This run uses the ASAP7 PDK with modified .lib files. The gates' delay, capacitance and power values were changed, so the results differ from those of the original ASAP7. The other PDK files (.lef, .gds, wire RC) are unchanged.

$ cat src/rtl/bcp_pe_walker.sv
// BCP processing element: walks one literal's clause list, emits implications or a conflict.
// Optional saturating statistics counters are enabled with `define BCP_PE_STATS_EN.
module bcp_pe_walker #(
    parameter int LIT_W   = 8,
    parameter int CLA_LEN = 3,
    parameter int PTR_W   = 8
) (
    input  logic                       clk,
    input  logic                       rst_n,
    input  logic                       lit_in_valid,
    output logic                       lit_in_ready,
    input  logic [LIT_W-1:0]           lit_in,
    input  logic [PTR_W-1:0]           head_ptr,
    input  logic                       head_valid,
    output logic                       node_req_valid,
    output logic [PTR_W-1:0]           node_req_ptr,
    input  logic                       node_rsp_valid,
    input  logic [CLA_LEN*LIT_W-1:0]   node_rsp_lit,
    input  logic [CLA_LEN*PTR_W-1:0]   node_rsp_next,
    output logic [CLA_LEN*(LIT_W-1)-1:0] var_idx,
    input  logic [CLA_LEN*2-1:0]       var_state,
    output logic                       imply_valid,
    input  logic                       imply_ready,
    output logic [LIT_W-1:0]           imply_lit,
    output logic                       conflict_valid,
    output logic [PTR_W-1:0]           conflict_ptr,
    input  logic                       halt,
`ifdef BCP_PE_STATS_EN
    input  logic                       stat_clr,
    output logic [31:0]                stat_clauses,
    output logic [31:0]                stat_implies,
    output logic [31:0]                stat_conflicts,
`endif
    output logic                       busy
);

    // state | meaning
    // IDLE  | waiting for a literal from the arbiter
    // REQ   | issuing a node read for ptr_q
    // WAIT  | waiting for the node memory response
    // EVAL  | classifying the clause slots against var_state
    // EMIT  | presenting an implication until accepted
    typedef enum logic [2:0] {S_IDLE, S_REQ, S_WAIT, S_EVAL, S_EMIT} state_t;

    localparam int VW = LIT_W - 1;

    state_t state_q, state_d;

    logic [LIT_W-1:0]         lit_q;
    logic [PTR_W-1:0]         ptr_q;
    logic [PTR_W-1:0]         next_q;
    logic [CLA_LEN*LIT_W-1:0] node_lit_q;
    logic [CLA_LEN*PTR_W-1:0] node_next_q;
    logic [LIT_W-1:0]         imply_lit_q;
    logic                     imply_done_q;
    logic                     conflict_valid_q;
    logic [PTR_W-1:0]         conflict_ptr_q;

    logic [LIT_W-1:0] slot_lit;
    logic [LIT_W-1:0] slot_abs;
    logic [1:0]       slot_st;
    logic             any_true;
    logic [7:0]       undef_cnt;
    logic [LIT_W-1:0] undef_lit;
    logic [PTR_W-1:0] next_sel;
    logic             match_found;
    logic             eval_advance;
    logic             eval_conflict;
    logic             accept;

    // Clause classification straight off the node register
    always_comb begin
        var_idx     = '0;
        any_true    = 1'b0;
        undef_cnt   = 8'd0;
        undef_lit   = '0;
        next_sel    = '0;
        match_found = 1'b0;
        slot_lit    = '0;
        slot_abs    = '0;
        slot_st     = 2'b00;
        for (int i = 0; i < CLA_LEN; i++) begin
            slot_lit = node_lit_q[i*LIT_W +: LIT_W];
            slot_st  = var_state[i*2 +: 2];
            slot_abs = slot_lit[LIT_W-1] ? -slot_lit : slot_lit;
            if (slot_lit != '0) begin
                var_idx[i*VW +: VW] = slot_abs[VW-1:0];
                if ((!slot_lit[LIT_W-1] && slot_st == 2'b10) ||
                    ( slot_lit[LIT_W-1] && slot_st == 2'b01))
                    any_true = 1'b1;
                if (slot_st == 2'b00) begin
                    undef_cnt = undef_cnt + 8'd1;
                    undef_lit = slot_lit;
                end
            end
            if (!match_found && slot_lit == lit_q) begin
                match_found = 1'b1;
                next_sel    = node_next_q[i*PTR_W +: PTR_W];
            end
        end
    end

    assign eval_advance  = any_true || (undef_cnt >= 8'd2);
    assign eval_conflict = !eval_advance && (undef_cnt == 8'd0);

    always_ff @(posedge clk or negedge rst_n) begin
        if (!rst_n) state_q <= S_IDLE;
        else        state_q <= state_d;
    end

    always_comb begin
        state_d        = state_q;
        lit_in_ready   = 1'b0;
        node_req_valid = 1'b0;
        imply_valid    = 1'b0;
        case (state_q)
            S_IDLE: begin
                lit_in_ready = !halt && rst_n;
                if (lit_in_valid && !halt && head_valid && head_ptr != '0)
                    state_d = S_REQ;
            end
            S_REQ: begin
                if (!halt) begin
                    node_req_valid = 1'b1;
                    state_d        = S_WAIT;
                end
            end
            S_WAIT: begin
                if (node_rsp_valid) state_d = S_EVAL;
            end
            S_EVAL: begin
                if (!halt) begin
                    if (eval_advance)       state_d = (next_sel != '0) ? S_REQ : S_IDLE;
                    else if (eval_conflict) state_d = S_IDLE;
                    else                    state_d = S_EMIT;
                end
            end
            S_EMIT: begin
                // Once accepted under halt, valid drops but the state waits for halt release
                imply_valid = !imply_done_q;
                if (!halt && (imply_done_q || imply_ready))
                    state_d = (next_q != '0) ? S_REQ : S_IDLE;
            end
            default: state_d = S_IDLE;
        endcase
    end

    assign accept = lit_in_valid && lit_in_ready;

    always_ff @(posedge clk or negedge rst_n) begin
        if (!rst_n) begin
            lit_q            <= '0;
            ptr_q            <= '0;
            next_q           <= '0;
            node_lit_q       <= '0;
            node_next_q      <= '0;
            imply_lit_q      <= '0;
            imply_done_q     <= 1'b0;
            conflict_valid_q <= 1'b0;
            conflict_ptr_q   <= '0;
        end else begin
            conflict_valid_q <= 1'b0;
            conflict_ptr_q   <= '0;
            case (state_q)
                S_IDLE: begin
                    if (accept) begin
                        lit_q <= lit_in;
                        if (head_valid && head_ptr != '0) ptr_q <= head_ptr;
                    end
                end
                S_WAIT: begin
                    if (node_rsp_valid) begin
                        node_lit_q  <= node_rsp_lit;
                        node_next_q <= node_rsp_next;
                    end
                end
                S_EVAL: begin
                    if (!halt) begin
                        next_q       <= next_sel;
                        imply_done_q <= 1'b0;
                        if (eval_advance) begin
                            if (next_sel != '0) ptr_q <= next_sel;
                        end else if (eval_conflict) begin
                            conflict_valid_q <= 1'b1;
                            conflict_ptr_q   <= ptr_q;
                        end else begin
                            imply_lit_q <= undef_lit;
                        end
                    end
                end
                S_EMIT: begin
                    if (imply_valid && imply_ready) imply_done_q <= 1'b1;
                    if (state_d != S_EMIT && next_q != '0) ptr_q <= next_q;
                end
                default: ;
            endcase
        end
    end

    assign node_req_ptr   = node_req_valid ? ptr_q : '0;
    assign imply_lit      = imply_valid ? imply_lit_q : '0;
    assign conflict_valid = conflict_valid_q;
    assign conflict_ptr   = conflict_ptr_q;
    assign busy           = (state_q != S_IDLE);

`ifdef BCP_PE_STATS_EN
    logic [31:0] clauses_q, implies_q, conflicts_q;

    always_ff @(posedge clk or negedge rst_n) begin
        if (!rst_n) begin
            clauses_q   <= '0;
            implies_q   <= '0;
            conflicts_q <= '0;
        end else if (stat_clr) begin
            clauses_q   <= '0;
            implies_q   <= '0;
            conflicts_q <= '0;
        end else begin
            if (state_q == S_EVAL && !halt && clauses_q != '1) clauses_q <= clauses_q + 32'd1;
            if (imply_valid && imply_ready && implies_q != '1) implies_q <= implies_q + 32'd1;
            if (conflict_valid_q && conflicts_q != '1)         conflicts_q <= conflicts_q + 32'd1;
        end
    end

    assign stat_clauses   = clauses_q;
    assign stat_implies   = implies_q;
    assign stat_conflicts = conflicts_q;
`endif

endmodule

$ cat config.mk
export PLATFORM = asap7
export DESIGN_NAME = bcp_pe_walker
export DESIGN_NICKNAME = d
export VERILOG_FILES = /design/src/rtl/bcp_pe_walker.sv
export SDC_FILE = /design/constraint.sdc
export NUM_CORES = 1
export LEC_CHECK = 0
export CAP_MARGIN = 30
export CORE_ASPECT_RATIO = 0.8
export CORE_MARGIN = 1
export CORE_UTILIZATION = 40
export CORNER = TC
export CTS_CLUSTER_DIAMETER = 8
export DETAILED_ROUTE_END_ITERATION = 7
export DONT_BUFFER_PORTS = 1
export GPL_ROUTABILITY_DRIVEN = 1
export HOLD_SLACK_MARGIN = 3.0
export PLACE_DENSITY = 0.6
export SLEW_MARGIN = 0
export SYNTH_ARGS = -nofsm -noshare
export SYNTH_HDL_FRONTEND = slang
export SYNTH_SLANG_ARGS = --single-unit
export TC_NLDM_LIB_FILES = /design/modified/asap7sc7p5t_AO_RVT_TT_nldm_211120.lib /design/modified/asap7sc7p5t_INVBUF_RVT_TT_nldm_220122.lib /design/modified/asap7sc7p5t_OA_RVT_TT_nldm_211120.lib /design/modified/asap7sc7p5t_SIMPLE_RVT_TT_nldm_211120.lib /design/modified/asap7sc7p5t_SEQ_RVT_TT_nldm_220123.lib
$ cat constraint.sdc
# times in ps, capacitances in fF
create_clock -name clk -period 910 [get_ports clk]
set_input_delay 91 -clock clk [delete_from_list [all_inputs] [get_ports clk]]
set_output_delay 91 -clock clk [all_outputs]
set_load 0.5 [all_outputs]
$ cat asap7_excerpts/config.mk
# Excerpt of asap7/config.mk
# The design's config.mk overrides what is set with ?=.
export DONT_USE_CELLS          = *x1p*_ASAP7* *xp*_ASAP7*
export DONT_USE_CELLS          += SDF* ICG*
export IO_PLACER_H             ?= M4
export IO_PLACER_V             ?= M5
export MIN_ROUTING_LAYER       ?= M2
export MIN_CLK_ROUTING_LAYER   ?= M4
export MAX_ROUTING_LAYER       ?= M7
$ cat asap7_excerpts/tech.lef
# Excerpt of asap7/lef/asap7_tech_1x_201209.lef
LAYER M1
  TYPE ROUTING ;
  DIRECTION VERTICAL ;
  PITCH 0.036 ;
  WIDTH 0.018 ;
END M1
LAYER M2
  TYPE ROUTING ;
  DIRECTION HORIZONTAL ;
  WIDTH 0.018 ;
  PITCH 0.045 0.036 ;
END M2
LAYER M3
  TYPE ROUTING ;
  DIRECTION VERTICAL ;
  PITCH 0.036 ;
  WIDTH 0.018 ;
END M3
LAYER M4
  TYPE ROUTING ;
  DIRECTION HORIZONTAL ;
  PITCH 0.048 ;
  WIDTH 0.024 ;
END M4
LAYER M5
  TYPE ROUTING ;
  DIRECTION VERTICAL ;
  PITCH 0.048 ;
  WIDTH 0.024 ;
END M5
LAYER M6
  TYPE ROUTING ;
  DIRECTION HORIZONTAL ;
  PITCH 0.064 ;
  WIDTH 0.032 ;
END M6
LAYER M7
  TYPE ROUTING ;
  DIRECTION VERTICAL ;
  PITCH 0.064 ;
  WIDTH 0.032 ;
  TYPE ROUTING ;
  DIRECTION VERTICAL ;
END M7
# Excerpt of asap7/lef/asap7sc7p5t_28_R_1x_220121a.lef
SITE asap7sc7p5t
  CLASS CORE ;
  SIZE 0.054 BY 0.270 ;
END asap7sc7p5t
$ cat asap7_excerpts/setRC.tcl
# Excerpt of asap7/setRC.tcl
# kohm/um and fF/um, for estimates until the routed wires are extracted.
set_layer_rc -layer M2 -resistance 4.62311E-02 -capacitance 1.84542E-01
set_layer_rc -layer M3 -resistance 3.63251E-02 -capacitance 1.53955E-01
set_layer_rc -layer M4 -resistance 2.03083E-02 -capacitance 1.89434E-01
set_layer_rc -layer M5 -resistance 1.93005E-02 -capacitance 1.71593E-01
set_layer_rc -layer M6 -resistance 1.18619E-02 -capacitance 1.76146E-01
set_layer_rc -layer M7 -resistance 1.25311E-02 -capacitance 1.47030E-01
set_wire_rc -signal -resistance 3.23151E-02 -capacitance 1.73323E-01
set_wire_rc -clock -resistance 5.13971E-02 -capacitance 1.44549E-01
$ cat asap7_excerpts/modified/cells.lib
/* modified .lib: these are not the original PDK's values */
/* Excerpt of the modified library that the flow read. It holds, for a selection of cell families,
   the type with the most total area after synthesis of run 1. Some cells of the worst setup path
   after synthesis of run 1 are included. Some of that path's arcs have their delay table, with only
   the index points near the path's slews and loads. Of an arc's conditions, only those that set its
   delay on the path are kept. The other tables are samples, cut to their first index points. Units
   and nominal conditions, the same in each file, are given once. Everything else is left out. */
/* /design/modified/asap7sc7p5t_AO_RVT_TT_nldm_211120.lib (modified) */
library (asap7sc7p5t_AO_RVT_TT_nldm_211120) {
  delay_model : table_lookup;
  capacitive_load_unit (1,ff);
  leakage_power_unit : "1pW";
  time_unit : "1ps";
  voltage_unit : "1V";
  nom_voltage : 0.7;
  lu_table_template (delay_template_7x7_x1) {
    variable_1 : input_net_transition;
    variable_2 : total_output_net_capacitance;
  }
  power_lut_template (power_template_7x7_x1) {
    variable_1 : input_transition_time;
    variable_2 : total_output_net_capacitance;
  }
  cell (AO21x1_ASAP7_75t_R) {
    area : 0.08748;
    leakage_power () {
      value : 149.24;
    }
    pin (Y) {
      direction : output;
      function : "(A1 * A2) + (B)";
      internal_power () {
        related_pin : "B";
        when : "(!A1 * !A2)";
        rise_power (power_template_7x7_x1) {
          index_1 ("5, 10, 20");
          index_2 ("0.72, 1.44, 2.88");
          values ( \
            "0.0747933, 0.0777932, 0.0802493", \
            "0.0717149, 0.0745454, 0.0770917", \
            "0.0686986, 0.0710842, 0.0742975" \
          );
        }
      }
    }
    pin (A1) {
      direction : input;
      capacitance : 0.500422;
      rise_capacitance : 0.500422;
      fall_capacitance : 0.492731;
    }
    pin (A2) {
      direction : input;
      capacitance : 0.513018;
      rise_capacitance : 0.513018;
      fall_capacitance : 0.512649;
    }
    pin (B) {
      direction : input;
      capacitance : 0.513663;
      rise_capacitance : 0.508059;
      fall_capacitance : 0.513663;
    }
  }
  cell (AOI22x1_ASAP7_75t_R) {
    area : 0.1458;
    pin (Y) {
      direction : output;
      function : "(!A1 * !B1) + (!A1 * !B2) + (!A2 * !B1) + (!A2 * !B2)";
      timing () {
        related_pin : "B2";
        timing_sense : negative_unate;
        timing_type : combinational;
        when : "(!A1 * A2 * B1)";
        cell_rise (delay_template_7x7_x1) {
          index_1 ("10, 20, 40");
          index_2 ("0.72, 1.44");
          values ( \
            "24.5167, 29.8669", \
            "29.0549, 34.5473", \
            "35.7626, 42.2646" \
          );
        }
      }
    }
    pin (A1) {
      direction : input;
      capacitance : 0.964125;
      rise_capacitance : 0.964125;
      fall_capacitance : 0.948321;
    }
    pin (A2) {
      direction : input;
      capacitance : 1.08492;
      rise_capacitance : 1.08487;
      fall_capacitance : 1.08492;
    }
    pin (B1) {
      direction : input;
      capacitance : 0.87971;
      rise_capacitance : 0.87971;
      fall_capacitance : 0.878861;
    }
    pin (B2) {
      direction : input;
      capacitance : 1.00922;
      rise_capacitance : 0.996606;
      fall_capacitance : 1.00922;
    }
  }
}
/* /design/modified/asap7sc7p5t_INVBUF_RVT_TT_nldm_220122.lib (modified) */
library (asap7sc7p5t_INVBUF_RVT_TT_nldm_211120) {
  lu_table_template (delay_template_7x7_x1) {
    variable_1 : input_net_transition;
    variable_2 : total_output_net_capacitance;
  }
  cell (BUFx2_ASAP7_75t_R) {
    area : 0.0729;
    leakage_power () {
      value : 150.069;
    }
    pin (Y) {
      direction : output;
      function : "A";
    }
    pin (A) {
      direction : input;
      capacitance : 0.390024;
      rise_capacitance : 0.390024;
      fall_capacitance : 0.389988;
    }
  }
  cell (BUFx6f_ASAP7_75t_R) {
    area : 0.1458;
    pin (Y) {
      direction : output;
      function : "A";
      timing () {
        related_pin : "A";
        timing_sense : positive_unate;
        timing_type : combinational;
        cell_rise (delay_template_7x7_x1) {
          index_1 ("10, 20, 40, 80");
          index_2 ("2.88, 5.76, 11.52");
          values ( \
            "29.5558, 33.9055, 41.571", \
            "35.5059, 39.838, 47.4716", \
            "44.4785, 48.9433, 56.6608", \
            "56.7131, 61.3874, 69.2392" \
          );
        }
      }
    }
    pin (A) {
      direction : input;
      capacitance : 0.878095;
      rise_capacitance : 0.877234;
      fall_capacitance : 0.878095;
    }
  }
  cell (INVx1_ASAP7_75t_R) {
    area : 0.04374;
    leakage_power () {
      value : 52.182;
    }
    pin (Y) {
      direction : output;
      function : "!A";
      timing () {
        related_pin : "A";
        timing_sense : negative_unate;
        timing_type : combinational;
        cell_rise (delay_template_7x7_x1) {
          index_1 ("5, 10, 20");
          index_2 ("0.72, 1.44");
          values ( \
            "8.77208, 12.4984", \
            "11.0482, 14.7522", \
            "14.7234, 19.3911" \
          );
        }
      }
    }
    pin (A) {
      direction : input;
      capacitance : 0.489743;
      rise_capacitance : 0.489743;
      fall_capacitance : 0.489521;
    }
  }
}
/* /design/modified/asap7sc7p5t_OA_RVT_TT_nldm_211120.lib (modified) */
library (asap7sc7p5t_OA_RVT_TT_nldm_211120) {
  lu_table_template (delay_template_7x7_x1) {
    variable_1 : input_net_transition;
    variable_2 : total_output_net_capacitance;
  }
  cell (OA21x2_ASAP7_75t_R) {
    area : 0.10206;
    leakage_power () {
      value : 122.697;
    }
    pin (Y) {
      direction : output;
      function : "(A1 * B) + (A2 * B)";
    }
    pin (A1) {
      direction : input;
      capacitance : 0.549137;
      rise_capacitance : 0.541674;
      fall_capacitance : 0.549137;
    }
    pin (A2) {
      direction : input;
      capacitance : 0.579042;
      rise_capacitance : 0.578085;
      fall_capacitance : 0.579042;
    }
    pin (B) {
      direction : input;
      capacitance : 0.566927;
      rise_capacitance : 0.566927;
      fall_capacitance : 0.55946;
    }
  }
  cell (OAI21x1_ASAP7_75t_R) {
    area : 0.11664;
    pin (Y) {
      direction : output;
      function : "(!A1 * !A2) + (!B)";
      timing () {
        related_pin : "A2";
        timing_sense : negative_unate;
        timing_type : combinational;
        cell_fall (delay_template_7x7_x1) {
          index_1 ("20, 40");
          index_2 ("0.72, 1.44");
          values ( \
            "22.2382, 26.9962", \
            "28.1242, 33.8718" \
          );
        }
      }
    }
    pin (A1) {
      direction : input;
      capacitance : 1.10128;
      rise_capacitance : 1.10128;
      fall_capacitance : 1.08608;
    }
    pin (A2) {
      direction : input;
      capacitance : 0.942972;
      rise_capacitance : 0.942972;
      fall_capacitance : 0.942898;
    }
    pin (B) {
      direction : input;
      capacitance : 1.23818;
      rise_capacitance : 1.23606;
      fall_capacitance : 1.23818;
    }
  }
}
/* /design/modified/asap7sc7p5t_SIMPLE_RVT_TT_nldm_211120.lib (modified) */
library (asap7sc7p5t_SIMPLE_RVT_TT_nldm_211120) {
  lu_table_template (delay_template_7x7_x1) {
    variable_1 : input_net_transition;
    variable_2 : total_output_net_capacitance;
  }
  power_lut_template (power_template_7x7_x1) {
    variable_1 : input_transition_time;
    variable_2 : total_output_net_capacitance;
  }
  cell (AND3x1_ASAP7_75t_R) {
    area : 0.08748;
    leakage_power () {
      value : 70.532;
    }
    pin (Y) {
      direction : output;
      function : "(A * B * C)";
    }
    pin (A) {
      direction : input;
      capacitance : 0.460009;
      rise_capacitance : 0.4595;
      fall_capacitance : 0.460009;
    }
    pin (B) {
      direction : input;
      capacitance : 0.431352;
      rise_capacitance : 0.431352;
      fall_capacitance : 0.422059;
    }
    pin (C) {
      direction : input;
      capacitance : 0.430786;
      rise_capacitance : 0.430786;
      fall_capacitance : 0.420636;
    }
  }
  cell (AND4x2_ASAP7_75t_R) {
    area : 0.11664;
    pin (Y) {
      direction : output;
      function : "(A * B * C * D)";
      timing () {
        related_pin : "B";
        timing_sense : positive_unate;
        timing_type : combinational;
        cell_rise (delay_template_7x7_x1) {
          index_1 ("20, 40");
          index_2 ("1.44, 2.88, 5.76");
          values ( \
            "40.1895, 45.2614, 53.4726", \
            "45.3018, 50.3606, 58.5016" \
          );
        }
      }
    }
    pin (A) {
      direction : input;
      capacitance : 0.4634;
      rise_capacitance : 0.462645;
      fall_capacitance : 0.4634;
    }
    pin (B) {
      direction : input;
      capacitance : 0.429901;
      rise_capacitance : 0.429901;
      fall_capacitance : 0.421373;
    }
    pin (C) {
      direction : input;
      capacitance : 0.427973;
      rise_capacitance : 0.427973;
      fall_capacitance : 0.418419;
    }
    pin (D) {
      direction : input;
      capacitance : 0.441336;
      rise_capacitance : 0.441336;
      fall_capacitance : 0.43144;
    }
  }
  cell (MAJx2_ASAP7_75t_R) {
    area : 0.13122;
    leakage_power () {
      value : 218.272;
    }
    pin (Y) {
      direction : output;
      function : "(A * B) + (A * C) + (B * C)";
      timing () {
        related_pin : "A";
        timing_sense : positive_unate;
        timing_type : combinational;
        cell_rise (delay_template_7x7_x1) {
          index_1 ("5, 10");
          index_2 ("1.44, 2.88, 5.76");
          values ( \
            "34.8904, 41.0816, 51.5938", \
            "37.2654, 43.4443, 53.956" \
          );
        }
      }
    }
    pin (A) {
      direction : input;
      capacitance : 0.513951;
      rise_capacitance : 0.513638;
      fall_capacitance : 0.513951;
    }
    pin (B) {
      direction : input;
      capacitance : 0.969831;
      rise_capacitance : 0.962142;
      fall_capacitance : 0.969831;
    }
    pin (C) {
      direction : input;
      capacitance : 0.824749;
      rise_capacitance : 0.824749;
      fall_capacitance : 0.824033;
    }
  }
  cell (NAND2x1_ASAP7_75t_R) {
    area : 0.08748;
    leakage_power () {
      value : 93.9726;
    }
    pin (Y) {
      direction : output;
      function : "(!A) + (!B)";
      timing () {
        related_pin : "A";
        timing_sense : negative_unate;
        timing_type : combinational;
        cell_rise (delay_template_7x7_x1) {
          index_1 ("5, 10, 20");
          index_2 ("0.72, 1.44");
          values ( \
            "12.4525, 16.0096", \
            "14.511, 18.1848", \
            "18.9008, 22.5054" \
          );
        }
      }
    }
    pin (A) {
      direction : input;
      capacitance : 0.92087;
      rise_capacitance : 0.92087;
      fall_capacitance : 0.887193;
    }
    pin (B) {
      direction : input;
      capacitance : 0.921008;
      rise_capacitance : 0.919624;
      fall_capacitance : 0.921008;
    }
  }
  cell (NOR2x1_ASAP7_75t_R) {
    area : 0.08748;
    leakage_power () {
      value : 54.9821;
    }
    pin (Y) {
      direction : output;
      function : "(!A * !B)";
      timing () {
        related_pin : "A";
        timing_sense : negative_unate;
        timing_type : combinational;
        cell_rise (delay_template_7x7_x1) {
          index_1 ("5, 10");
          index_2 ("0.72, 1.44, 2.88");
          values ( \
            "18.1375, 23.6204, 34.4218", \
            "21.0759, 26.6021, 37.4597" \
          );
        }
      }
      internal_power () {
        related_pin : "B";
        rise_power (power_template_7x7_x1) {
          index_1 ("5, 10, 20");
          index_2 ("0.72, 1.44");
          values ( \
            "0.207554, 0.211621", \
            "0.200973, 0.207232", \
            "0.196455, 0.199791" \
          );
        }
      }
    }
    pin (A) {
      direction : input;
      capacitance : 0.901224;
      rise_capacitance : 0.867369;
      fall_capacitance : 0.901224;
    }
    pin (B) {
      direction : input;
      capacitance : 0.915462;
      rise_capacitance : 0.915462;
      fall_capacitance : 0.913239;
    }
  }
  cell (OR3x1_ASAP7_75t_R) {
    area : 0.08748;
    leakage_power () {
      value : 93.8472;
    }
    pin (Y) {
      direction : output;
      function : "(A) + (B) + (C)";
      timing () {
        related_pin : "A";
        timing_sense : positive_unate;
        timing_type : combinational;
        cell_rise (delay_template_7x7_x1) {
          index_1 ("5, 10, 20");
          index_2 ("0.72, 1.44, 2.88");
          values ( \
            "14.3691, 17.6742, 23.9552", \
            "16.1788, 19.4777, 25.7686", \
            "19.2838, 22.5907, 28.8885" \
          );
        }
      }
    }
    pin (A) {
      direction : input;
      capacitance : 0.561934;
      rise_capacitance : 0.561934;
      fall_capacitance : 0.559941;
    }
    pin (B) {
      direction : input;
      capacitance : 0.525409;
      rise_capacitance : 0.514656;
      fall_capacitance : 0.525409;
    }
    pin (C) {
      direction : input;
      capacitance : 0.525681;
      rise_capacitance : 0.513924;
      fall_capacitance : 0.525681;
    }
  }
  cell (TIEHIx1_ASAP7_75t_R) {
    area : 0.04374;
    leakage_power () {
      value : 0.640088;
    }
    pin (H) {
      direction : output;
      function : "1";
    }
  }
  cell (XNOR2x2_ASAP7_75t_R) {
    area : 0.16038;
    leakage_power () {
      value : 234.172;
    }
    pin (Y) {
      direction : output;
      function : "(A * B) + (!A * !B)";
      timing () {
        related_pin : "B";
        timing_sense : negative_unate;
        timing_type : combinational;
        when : "!A";
        cell_rise (delay_template_7x7_x1) {
          index_1 ("80, 160, 320");
          index_2 ("1.44, 2.88");
          values ( \
            "70.7647, 76.027", \
            "85.4671, 90.7481", \
            "105.514, 110.877" \
          );
        }
      }
    }
    pin (A) {
      direction : input;
      capacitance : 1.00183;
      rise_capacitance : 0.997445;
      fall_capacitance : 1.00183;
    }
    pin (B) {
      direction : input;
      capacitance : 0.968558;
      rise_capacitance : 0.968558;
      fall_capacitance : 0.860843;
    }
  }
}
/* /design/modified/asap7sc7p5t_SEQ_RVT_TT_nldm_220123.lib (modified) */
library (asap7sc7p5t_SEQ_RVT_TT_nldm_220123) {
  lu_table_template (delay_template_7x7) {
    variable_1 : input_net_transition;
    variable_2 : total_output_net_capacitance;
  }
  power_lut_template (passive_power_template_7x1) {
    variable_1 : input_transition_time;
  }
  cell (DFFASRHQNx1_ASAP7_75t_R) {
    area : 0.37908;
    leakage_power () {
      value : 297.212;
    }
    pin (QN) {
      direction : output;
      function : "IQN";
      timing () {
        related_pin : "CLK";
        timing_sense : non_unate;
        timing_type : rising_edge;
        cell_rise (delay_template_7x7) {
          index_1 ("5, 10");
          index_2 ("0.72, 1.44");
          values ( \
            "98.982, 108.992", \
            "102.311, 112.318" \
          );
        }
      }
    }
    pin (CLK) {
      direction : input;
      capacitance : 0.342545;
      rise_capacitance : 0.342545;
      fall_capacitance : 0.341211;
      internal_power () {
        when : "(!D * !RESETN * !SETN * !QN)";
        rise_power (passive_power_template_7x1) {
          index_1 ("5, 10");
          values ( \
            "0.18424, 0.182235" \
          );
        }
      }
    }
    pin (D) {
      direction : input;
      capacitance : 0.415642;
      rise_capacitance : 0.415642;
      fall_capacitance : 0.413479;
    }
    pin (RESETN) {
      direction : input;
      capacitance : 0.547445;
      rise_capacitance : 0.547445;
      fall_capacitance : 0.54562;
    }
    pin (SETN) {
      direction : input;
      capacitance : 0.798793;
      rise_capacitance : 0.797158;
      fall_capacitance : 0.798793;
    }
    ff (IQN,IQNN) {
      clear : "!SETN";
      clocked_on : "CLK";
      next_state : "!D";
      preset : "!RESETN";
    }
  }
}
# results with the modified .lib
---- Use of the excerpt's cells after synthesis of run 1 ----
instances and area
  cell type         number  total area (um^2)
  DFFASRHQNx1       93      35.254
  NOR2x1            84      7.348
  AO21x1            75      6.561
  XNOR2x2           36      5.774
  INVx1             64      2.799
  BUFx2             35      2.552
  AND3x1            27      2.362
  NAND2x1           26      2.274
  OA21x2            20      2.041
  OR3x1             18      1.575
  AOI22x1           9       1.312
  BUFx6f            9       1.312
  OAI21x1           4       0.467
  AND4x2            2       0.233
  MAJx2             1       0.131
  TIEHIx1           1       0.044
  other types (22)  120     14.580
  total             624     86.620

---- Worst setup path after synthesis of run 1, arc by arc ----
OpenSTA, ideal clock, no wires.
start of the path
  path kind ............................... reg-to-reg
  launch clock arrival .................... 0.0 ps
arc by arc
  cell type    pins       edge in and out  slew at the input (ps)  fanout  output load (fF)  cell delay (ps)  output arrival (ps)
  DFFASRHQNx1  CLK to QN  rise to rise     0.0                     1       0.88              97.8             97.8
  BUFx6f       A to Y     rise to rise     39.9                    7       4.71              47.3             145.1
  AND4x2       B to Y     rise to rise     22.1                    5       2.97              46.1             191.2
  AOI211x1     A1 to Y    rise to fall     25.5                    3       2.68              56.2             247.4
  XNOR2x2      B to Y     fall to rise     83.3                    1       0.94              69.5             316.9
  OAI21x1      A2 to Y    rise to fall     20.1                    2       1.07              24.6             341.5
  OA21x2       A2 to Y    fall to fall     45.7                    3       1.65              72.1             413.6
  OA21x2       A2 to Y    fall to fall     26.0                    1       0.88              57.4             471.0
  BUFx6f       A to Y     fall to fall     19.4                    7       6.10              42.3             513.3
  AO21x1       B to Y     fall to fall     21.2                    1       0.88              46.7             560.0
  BUFx6f       A to Y     fall to fall     21.0                    5       5.05              41.8             601.8
  AOI22x1      B2 to Y    fall to rise     19.1                    1       0.42              26.3             628.2
end of the path
  arrival ................................. 628.2 ps
  data required time ...................... 865.8 ps
  setup slack ............................. 237.7 ps

# results with the modified .lib
==> run_results.csv, run 1 <==
group,metric,value,unit
sta,finalHoldViolations,0,
yosys,synth_common_cells,"DFFASRHQNx1 (93), NOR2x1 (84), AO21x1 (75), INVx1 (64), XNOR2x2 (36)",
sta,drv_slew,0,
yosys,ys_seq_elements,93,
placement,hpwl,1456,um
global_routing,grt_usage,8.587,%
sta,fmax,1280,MHz
setup_path,path_class,"reg2reg",
clock_network,postCtsHoldBufs,126,
power_and_ir_drop,vdd_drop_max,0.001500,V
routing,first_iter_violations,135,
floorplan,pin_count,127,
routing,drcViolationCount,0,
power_and_ir_drop,comb_power_share,56.0,%
clock_network,cts.sinks,93,
floorplan,die_area,279.8,um^2
yosys,synthXorXnorAreaFrac,7.962,%
yosys,synthCells,624,
final_layout,final_cells,900,
clock_network,cts_tree,"built",
setup_path,worstSetupStartpointType,"flip-flop",
setup_path,path_max_fanout,11,
setup_path,worstPathRequired,993,ps
floorplan,design.core.area,212.8,um^2
yosys,synth_compound_area_share,20.64,%
power_and_ir_drop,p_seq_share,32.5,%
clock_network,cts_max_level,3,
placement,portBuffers,0,
clock_network,postCtsSetupBuffers,0,
setup_path,r2r-end,"ptr_q[0]$_DFFE_PN0P_",
floorplan,initial_core_util,40.71,%
clock_network,clockBufferDepth,2,
power_and_ir_drop,p_int,0.3347,mW
power_and_ir_drop,total_power,0.5640,mW
yosys,synth_top_area_cell,"DFFASRHQNx1",
final_layout,antenna_cells,0,
floorplan,die_width,18.45,um
routing,vias_per_cell,6.978,
clock_network,root_buffer,"BUFx4",
outcome,status,"completed",
setup_path,r2r_cells,8,
power_and_ir_drop,p_leak,66.85,nW
yosys,synth_top_area_share,40.70,%
clock_network,clk_pin_slew,44,ps
routing,drt_first_pass_iters,4,
yosys,synthSimpleGateAreaFrac,20.38,%
yosys,ys_warn_count,1,
sta,setup_tns,0,ps
yosys,synth_comb_area_leader,"compound AO/OA/AOI/OAI gates",
power_and_ir_drop,clkPwrFrac,11.5,%
floorplan,chipHeight,15.16,um
final_layout,drive_gt1_share,31.47,%
placement,dp.cells,757,
sta,rsz0062_at_grt,"false",
yosys,synth_cell_types,38,
yosys,avgSynthCellArea,0.1388,um^2
sta,tightest_slew,239.1,ps
clock_network,insertion_delay,122,ps
routing,route.vias.total,6280,
setup_path,rr_startpoint,"node_lit_q[23]$_DFFE_PN0P_",
global_routing,grt_overflow,0,
yosys,synth_most_common_cell,"DFFASRHQNx1",
sta,clock_skew,8.094,ps
routing,drtAntennaViolNets,0,
placement,gp_congestion,0.5810,
global_routing,grt_max_degree,79,
yosys,synth_fa_ha_area_share,0.1515,%
routing,wirelength,1982,um
sta,setup_violations,0,
yosys,synth-seq-area-share,40.70,%
setup_path,r2r_setup_slack,129,ps
global_routing,grt_pass1_wl,3032,um
power_and_ir_drop,powerDensity,5614,mW/mm^2
sta,min_period_over_period,85.83,%
floorplan,row_count,48,
sta,relSlewSlack,25.28,%
yosys,synthTopCellsByArea,"DFFASRHQNx1 (41%), NOR2x1 (8.5%), AO21x1 (7.6%)",
clock_network,cts_inserted_buffers,9,
sta,fin_crit,781.1,ps
final_layout,syn2layout_area_growth,15.99,%
setup_path,worst_ep_arrival_time,864,ps
setup_path,cp-end-kind,"flip-flop",
routing,avgRoutedWirePerCell,2.202,um
final_layout,nets,877,
sta,holdWs,10.84,ps
yosys,async_flop_share,100.0,%
min_path,hp-class,"in2async",
flow_run,cap_violations,0,
yosys,ys.flop_type,"DFFASRHQNx1",
power_and_ir_drop,swShare,40.65,%
power_and_ir_drop,power.switching,0.2293,mW
global_routing,grt_pass1_vias,5837,
yosys,syn_area,86.62,um^2
## how the worst max path moves through the flow
stage,to,startpoint
floorplan,ptr_q[0]$_DFFE_PN0P_,node_lit_q[9]$_DFFE_PN0P_
global placement,ptr_q[5]$_DFFE_PN0P_,node_lit_q[23]$_DFFE_PN0P_
detailed placement,ptr_q[4]$_DFFE_PN0P_,node_lit_q[23]$_DFFE_PN0P_
CTS,ptr_q[4]$_DFFE_PN0P_,node_lit_q[23]$_DFFE_PN0P_
global route,ptr_q[4]$_DFFE_PN0P_,node_lit_q[23]$_DFFE_PN0P_
finish,ptr_q[0]$_DFFE_PN0P_,node_lit_q[23]$_DFFE_PN0P_
## cell families (layout without fill, tap and decap cells)
group                      count (synthesis)  count (layout)
DFF                                       93              93
and+or+nand+nor                          195             195
xor gates and xnor gates                  43              43
AOI/OAI and AO/OA                        160             160
adders and majority gates                  1               1
other                                      1              93
buffers and inverters                    131             219
## per-stage QoR
step | setup WS (ps) | utilization [%] | instance area [um^2]
4_1_cts | 132.1 | 47.16 | 100.3
5_1_grt | 99.50 | 47.22 | 100.5
3_3_place_gp | 156.7 | 41.94 | 89.23
2_1_floorplan | 237.7 | - | 90.64
6_report | 128.9 | 47.22 | 100.5
3_5_place_dp | 144.7 | 41.94 | 89.23
## registers in the layout (all words and copies together) (netlist names)
signal / flops
lit_q: 8
ptr_q: 8
conflict_valid: 1
node_next_q: 24
state_q: 3
next_q: 8
node_lit_q: 24
conflict_ptr: 8
imply_done_q: 1
imply_lit_q: 8
## cell usage in the layout (no fill, tap or decap), types with 5 or more instances in the layout
cell type and instances:
AND2x2 8, AND3x1 27, AND4x1 13, AO21x1 75
AO221x1 5, AO22x1 5, AO31x2 6, AO32x1 6
AOI211x1 6, AOI21x1 9, AOI22x1 9, BUFx2 127
BUFx4 9, BUFx6f 12, DFFASRHQNx1 93, INVx1 64
NAND2x1 26, NOR2x1 84, OA211x2 10, OA21x2 20
OR2x2 5, OR3x1 18, OR4x1 5, TIEHIx1 93
XNOR2x2 36, XOR2x2 7
## critical path, cell delays in order, from the launching register on
cell         delay [ps]
DFFASRHQNx1         202
AND4x1               55
AOI21x1              69
OAI21x1              70
OAI21x1              49
OA21x2               78
OA21x2               84
AO21x1               89
AOI22x1              43
## metal layers
metal	vias up	global-route usage [%]	share of wire [%]	wire length [um]
M1	2328	-	-	-
M2	3458	20.46	40	788
M3	421	15.37	44	876
M4	73	3.979	12	234
M5	0	2.571	4.2	84
M6	0	0	0	0
M7	-	0	0	0
## final cells by class
type                       count  area [um^2]
sequential                    93        35.25
tap                           96        2.799
multi-input combinational    399        42.56
clock buffer                  12        1.560
timing repair buffer         140        11.18
clock inverter                 3       0.2479
tie                           93        4.068
inverter                      64        2.799
fill                        1119        112.3
## power groups by stage
stage	clock, mW	sequential, mW	combinational, mW
floorplan	0	0.149	0.285
global placement	0	0.185	0.266
detailed placement	0	0.186	0.267
CTS	0.0663	0.183	0.315
global route	0.0694	0.187	0.334
finish	0.0651	0.183	0.316
Power figures use the tool's default switching activity.
==> inputs of run 2 (changes only) <==
--- a/config.mk
+++ b/config.mk
@@ -6,6 +6,8 @@
 export NUM_CORES = 1
 export LEC_CHECK = 0
 export CAP_MARGIN = 30
+export CELL_PAD_IN_SITES_DETAIL_PLACEMENT = 2
+export CELL_PAD_IN_SITES_GLOBAL_PLACEMENT = 2
 export CORE_ASPECT_RATIO = 0.8
 export CORE_MARGIN = 1
 export CORE_UTILIZATION = 40
@@ -15,7 +17,7 @@
 export DONT_BUFFER_PORTS = 1
 export GPL_ROUTABILITY_DRIVEN = 1
 export HOLD_SLACK_MARGIN = 3.0
-export PLACE_DENSITY = 0.6
+export PLACE_DENSITY = 0.82
 export SLEW_MARGIN = 0
 export SYNTH_ARGS = -nofsm -noshare
 export SYNTH_HDL_FRONTEND = slang
# results with the modified .lib
==> run 2 against run 1 <==
Hold slack better by 2.9 ps. Setup slack worse by 10 ps. Clock skew down 0.29 ps. Clock power up 2%. First-iteration DRC count up 13%. Non-clock buffer count down 5. Core utilization down 0.24 points. Sequential share of layout area up 0.18 points.
==> run_results.csv, run 2 (synthesized netlist as in run 1, its figures left out) <==
group,metric,value,unit
clock_network,cts.sinks,93,
sta,holdWs,13.74,ps
sta,clock_skew,7.808,ps
clock_network,cts_inserted_buffers,9,
setup_path,path_delay_family,"compound AO/OA/AOI/OAI gates",
floorplan,initial_core_util,40.71,%
clock_network,root_buffer,"BUFx4",
setup_path,critPathBufInv,0,
placement,dp.cells,753,
min_path,hp-class,"in2reg",
floorplan,pin_count,127,
placement,hpwl,1605,um
routing,first_iter_violations,153,
routing,vias_per_cell,7.117,
final_layout,syn2layout_area_growth,15.40,%
setup_path,path_class,"reg2reg",
sta,rsz0062_at_grt,"false",
global_routing,grt_max_degree,69,
final_layout,layout_common_cells,"BUFx2 (127), DFFASRHQNx1 (93), TIEHIx1 (93)",
final_layout,multi_input_area,42.56,um^2
final_layout,nets,872,
floorplan,row_count,48,
setup_path,crit_slowest_cell,"DFFASRHQNx1",
clock_network,cts_max_level,3,
global_routing,grt_usage,10.11,%
floorplan,die_area,279.8,um^2
floorplan,die_width,18.45,um
clock_network,postCtsSetupBuffers,0,
power_and_ir_drop,powerDensity,5675,mW/mm^2
sta,setup_tns,0,ps
final_layout,seqCellArea,35.25,um^2
clock_network,clockBufferDepth,2,
routing,drcViolationCount,0,
routing,route.vias.total,6377,
final_layout,antenna_cells,0,
final_layout,drive_gt1_share,31.13,%
setup_path,worst_ep_arrival_time,873,ps
sta,tightest_slew,235.0,ps
routing,drt_first_pass_iters,4,
placement,portBuffers,0,
clock_network,insertion_delay,121,ps
placement,gp_congestion,0.5810,
floorplan,chipHeight,15.16,um
global_routing,grt_pass1_wl,3542,um
sta,fmax,1264,MHz
routing,avgRoutedWirePerCell,2.585,um
setup_path,r2r_setup_slack,119,ps
setup_path,worstPathRequired,991,ps
sta,drv_slew,0,
flow_run,cap_violations,0,
power_and_ir_drop,p_leak,66.04,nW
clock_network,cts_tree,"built",
setup_path,cpPeakStageDelay,203,ps
sta,relSlewSlack,26.55,%
routing,wirelength,2316,um
setup_path,cp_cell_sequence,"AND4x1 -> AOI21x1 -> OAI21x1 -> OAI21x1 -> OA21x2 -> OA21x2 -> AO21x1 -> AOI22x1",
sta,finalHoldViolations,0,
clock_network,clk_pin_slew,42,ps
setup_path,path_max_fanout,11,
routing,drtAntennaViolNets,0,
power_and_ir_drop,vdd_drop_max,0.001324,V
final_layout,final_cells,896,
sta,min_period_over_period,86.96,%
outcome,status,"completed",
floorplan,design.core.area,212.8,um^2
setup_path,cp-end-kind,"flip-flop",
sta,setup_violations,0,
min_path,min_path_cells,3,
clock_network,postCtsHoldBufs,126,
sta,fin_crit,791.3,ps
setup_path,r2r_cells,8,
setup_path,worstSetupStartpointType,"flip-flop",
setup_path,cp.depth,8,
global_routing,grt_pass1_vias,6293,
final_layout,nFillCells,1411,
final_layout,final_common_cell,"BUFx2",
power_and_ir_drop,total_power,0.5673,mW
final_layout,reg_top3,"node_lit_q (24), node_next_q (24)",
global_routing,grt_overflow,0,
[run 2: per-layer routing]
metal  global-route usage [%]  wire length, um  vias to the layer above
M1                          -                -                     2319
M2                      22.73              888                     3593
M3                      20.15             1118                      383
M4                      3.729              215                       82
M5                      2.761               94                        0
M6                          0                0                        0
M7                          0                0                        -
[run 2: final cells by class]
| class | count | area share (%) |
|---|---|---|
| inverter | 64 | 2.800 |
| clock buffer | 15 | 1.823 |
| tie | 93 | 4.069 |
| tap | 96 | 2.800 |
| multi-input combinational | 399 | 42.58 |
| sequential | 93 | 35.27 |
| clock inverter | 1 | 0.05834 |
| timing repair buffer | 135 | 10.60 |
[run 2: through the flow]
step | cell area, um^2 | util (%) | setup slack (ps)
finish | 99.96 | 46.98 | 118.7
detailed placement | 88.65 | 41.67 | 132.9
global route | 99.96 | 46.98 | 87.31
floorplan | 90.64 | - | 237.7
CTS | 99.89 | 46.95 | 124.9
global placement | 88.65 | 41.67 | 154.0
[run 2: power breakdown]
group	switching (mW)	internal, mW
clock	0.0328	0.0335
sequential	0.0690	0.124
combinational	0.134	0.175
total	0.235	0.332
[run 2: path summary, 6_finish.rpt]
path / start / endpoint
setup / recovery: node_lit_q[23]$_DFFE_PN0P_ / ptr_q[4]$_DFFE_PN0P_
hold / removal: head_ptr[4] / ptr_q[4]$_DFFE_PN0P_
setup reg to reg: node_lit_q[23]$_DFFE_PN0P_ / ptr_q[4]$_DFFE_PN0P_
hold reg to reg: imply_lit_q[5]$_DFFE_PN0P_ / imply_lit_q[5]$_DFFE_PN0P_
max in group asynchronous: rst_n / node_lit_q[22]$_DFFE_PN0P_
min in group asynchronous: rst_n / node_next_q[3]$_DFFE_PN0P_
[run 2: worst reg2reg max path: stages (launching register included)]
cell         delay [ps]
DFFASRHQNx1         203
AND4x1               58
AOI21x1              72
OAI21x1              71
OAI21x1              48
OA21x2               79
OA21x2               86
AO21x1               93
AOI22x1              44
==> inputs of run 3 (changes only) <==
--- a/config.mk
+++ b/config.mk
@@ -5,6 +5,7 @@
 export SDC_FILE = /design/constraint.sdc
 export NUM_CORES = 1
 export LEC_CHECK = 0
+export ABC_AREA = 1
 export CAP_MARGIN = 30
 export CELL_PAD_IN_SITES_DETAIL_PLACEMENT = 2
 export CELL_PAD_IN_SITES_GLOBAL_PLACEMENT = 2
@@ -17,7 +18,7 @@
 export DONT_BUFFER_PORTS = 1
 export GPL_ROUTABILITY_DRIVEN = 1
 export HOLD_SLACK_MARGIN = 3.0
-export PLACE_DENSITY = 0.82
+export PLACE_DENSITY = 0.84
 export SLEW_MARGIN = 0
 export SYNTH_ARGS = -nofsm -noshare
 export SYNTH_HDL_FRONTEND = slang
# results with the modified .lib
==> run 3 against run 2 <==
Die area increased by 4.5%. Clock skew increased by 0.46 ps. Sequential cell count unchanged. Final area increased by 4.2%. Critical path depth increased by 4.
==> run_results.csv, run 3 <==
group,metric,value,unit
outcome,status,"completed",
global_routing,grt_overflow,0,
floorplan,die_width,18.87,um
final_layout,syn2layout_area_growth,14.38,%
setup_path,worstSetupStartpointType,"flip-flop",
routing,avgRoutedWirePerCell,2.400,um
power_and_ir_drop,power.switching,0.2486,mW
setup_path,rr_startpoint,"state_q[1]$_DFF_PN0_",
sta,relSlewSlack,30.07,%
final_layout,nets,985,
setup_path,r2r_setup_slack,197,ps
placement,dp.cells,882,
yosys,avgSynthCellArea,0.1239,um^2
final_layout,multi_input_area,46.57,um^2
yosys,synth_common_cells,"AND2x2 (117), NAND2x1 (112), INVx1 (109), AO21x1 (96), DFFASRHQNx1 (93)",
yosys,synth_most_common_cell,"AND2x2",
final_layout,drive_gt1_share,33.59,%
setup_path,crit_slowest_cell,"DFFASRHQNx1",
sta,fin_crit,713.1,ps
floorplan,row_count,49,
clock_network,root_buffer,"BUFx4",
sta,rsz0062_at_grt,"false",
floorplan,design.core.area,222.2,um^2
yosys,synth_top_area_cell,"DFFASRHQNx1",
setup_path,path_common_cell,"NAND2x1",
final_layout,fin_util,46.87,%
routing,drt_first_pass_iters,4,
routing,first_iter_violations,143,
setup_path,startpoint,"state_q[1]$_DFF_PN0_",
placement,hpwl,1753,um
setup_path,cpPeakStageDelay,167,ps
floorplan,die_area,292.3,um^2
sta,clock_skew,8.267,ps
setup_path,cp_cell_sequence,"INVx1 -> AND3x1 -> AND2x2 -> INVx1 -> NOR2x1 -> NAND2x1 -> NAND3x1 -> NAND2x1 -> AND3x1 -> NAND2x2 -> NAND2x1 -> NAND2x1",
setup_path,path_max_fanout,19,
setup_path,worstPathRequired,996,ps
routing,drtAntennaViolNets,0,
yosys,ys_warn_count,1,
setup_path,path_delay_family,"simple AND/OR/NAND/NOR gates",
setup_path,worst_ep_arrival_time,799,ps
power_and_ir_drop,powerDensity,5332,mW/mm^2
min_path,hp-class,"in2reg",
sta,setup_violations,0,
sta,setup_slack,196.9,ps
power_and_ir_drop,p_seq_share,31.1,%
routing,m2_length,956,um
clock_network,cts_tree,"built",
global_routing,grt_pass1_vias,6666,
yosys,syn_area,91.05,um^2
yosys,synth-seq-area-share,38.72,%
routing,vias_per_cell,6.728,
yosys,ys.flop_type,"DFFASRHQNx1",
power_and_ir_drop,vdd_drop_max,0.001165,V
routing,wirelength,2422,um
placement,portBuffers,0,
routing,wl_m4,229,um
global_routing,grt_max_degree,102,
power_and_ir_drop,p_int,0.3066,mW
setup_path,cp-end-kind,"flip-flop",
yosys,async_flop_share,100.0,%
placement,gp_congestion,0.5638,
clock_network,insertion_delay,120,ps
final_layout,reg_top3,"node_lit_q (24), node_next_q (24)",
power_and_ir_drop,swShare,44.78,%
sta,drv_slew,0,
power_and_ir_drop,p_leak,72.66,nW
floorplan,pin_count,127,
final_layout,final_cells,1009,
yosys,synthTopCellsByArea,"DFFASRHQNx1 (39%), AND2x2 (11%), NAND2x1 (11%)",
routing,drcViolationCount,0,
sta,finalHoldViolations,0,
clock_network,postCtsHoldBufs,82,
flow_run,cap_violations,0,
power_and_ir_drop,clkPwrFrac,11.3,%
clock_network,cts_inserted_buffers,9,
floorplan,chipHeight,15.49,um
routing,route.vias.total,6789,
floorplan,initial_core_util,40.98,%
final_layout,nFillCells,1536,
yosys,synthCells,735,
min_path,worstHoldStart,"lit_in[7]",
clock_network,cts.sinks,93,
sta,min_period_over_period,78.36,%
setup_path,critPathBufInv,2,
sta,fmax,1402,MHz
global_routing,grt_usage,9.828,%
routing,dr_wl_m3,1143,um
final_layout,layout_common_cells,"AND2x2 (117), BUFx2 (113), NAND2x1 (112)",
final_layout,seqCellArea,35.25,um^2
clock_network,postCtsSetupBuffers,0,
yosys,ys_seq_elements,93,
clock_network,clockBufferDepth,2,
sta,setup_tns,0,ps
placement,dp_slack,197.8,ps
clock_network,clk_pin_slew,43,ps
yosys,synth_top_area_share,38.72,%
clock_network,cts_max_level,3,
final_layout,antenna_cells,0,
global_routing,grt_pass1_wl,3624,um
power_and_ir_drop,comb_power_share,57.5,%
final_layout,final_common_cell,"AND2x2",
sta,tightest_slew,223.8,ps
yosys,synth_cell_types,31,
setup_path,path_class,"reg2reg",
-- run 3: power by group through the flow --
| stage | Sequential, mW | Clock (mW) | Combinational, mW |
|---|---|---|---|
| finish | 0.173 | 0.0629 | 0.319 |
| global route | 0.177 | 0.0673 | 0.339 |
| CTS | 0.172 | 0.0642 | 0.317 |
| detailed placement | 0.175 | 0 | 0.305 |
| global placement | 0.173 | 0 | 0.299 |
| floorplan | 0.150 | 0 | 0.301 |
-- run 3: cells by family after synthesis --
kind of cell,share of synthesized area [%]
other,0.04804
AND/OR/NAND/NOR,34.06
AO/OA/AOI/OAI,13.92
flip-flops,38.72
XOR/XNOR,3.171
buffers and inverters,10.09
-- run 3: layer usage --
metal / up-vias / GRT usage [%] / part of all wire (%)
M6: 0 / 0 / 0
M7: - / 0 / 0
M4: 73 / 3.283 / 9.5
M2: 3784 / 22.76 / 39
M1: 2540 / - / -
M3: 392 / 19.23 / 47
M5: 0 / 2.803 / 3.8
-- run 3: metrics by stage --
step	hold slack (ps)	cell area, um^2	power (mW)
final	11.75	104.1	0.5553
after global routing	3.393	104.1	0.5837
after CTS	3.278	101.9	0.5533
after detailed placement	50.53	94.14	0.4804
after global placement	50.44	94.14	0.4718
after floorplan	50.16	95.08	0.4512
-- run 3: cell type report --
class,count,area share [%]
Clock inverter,2,0.1400
Timing Repair Buffer,114,8.148
Tie cell,93,3.906
Clock buffer,12,1.456
Multi-Input combinational cell,481,44.72
Sequential cell,93,33.85
Tap cell,98,2.744
Inverter,116,5.040
-- run 3: worst register-to-register path, stage by stage (launching register included) --
cell and delay, ps:
DFFASRHQNx1 167, INVx1 49, AND3x1 74, AND2x2 71
INVx1 41, NOR2x1 36, NAND2x1 39, NAND3x1 30
NAND2x1 13, AND3x1 58, NAND2x2 64, NAND2x1 21
NAND2x1 16
-- run 3: path summary, 6_finish.rpt --
kind | to | cells after the start
max in group asynchronous | node_next_q[14]$_DFFE_PN0P_ | 3
hold / removal | lit_q[7]$_DFFE_PN0P_ | 3
setup reg to reg | ptr_q[4]$_DFFE_PN0P_ | 12
min in group asynchronous | node_lit_q[12]$_DFFE_PN0P_ | 3
setup / recovery | ptr_q[4]$_DFFE_PN0P_ | 12
hold reg to reg | conflict_ptr[7]$_DFF_PN0_ | 2
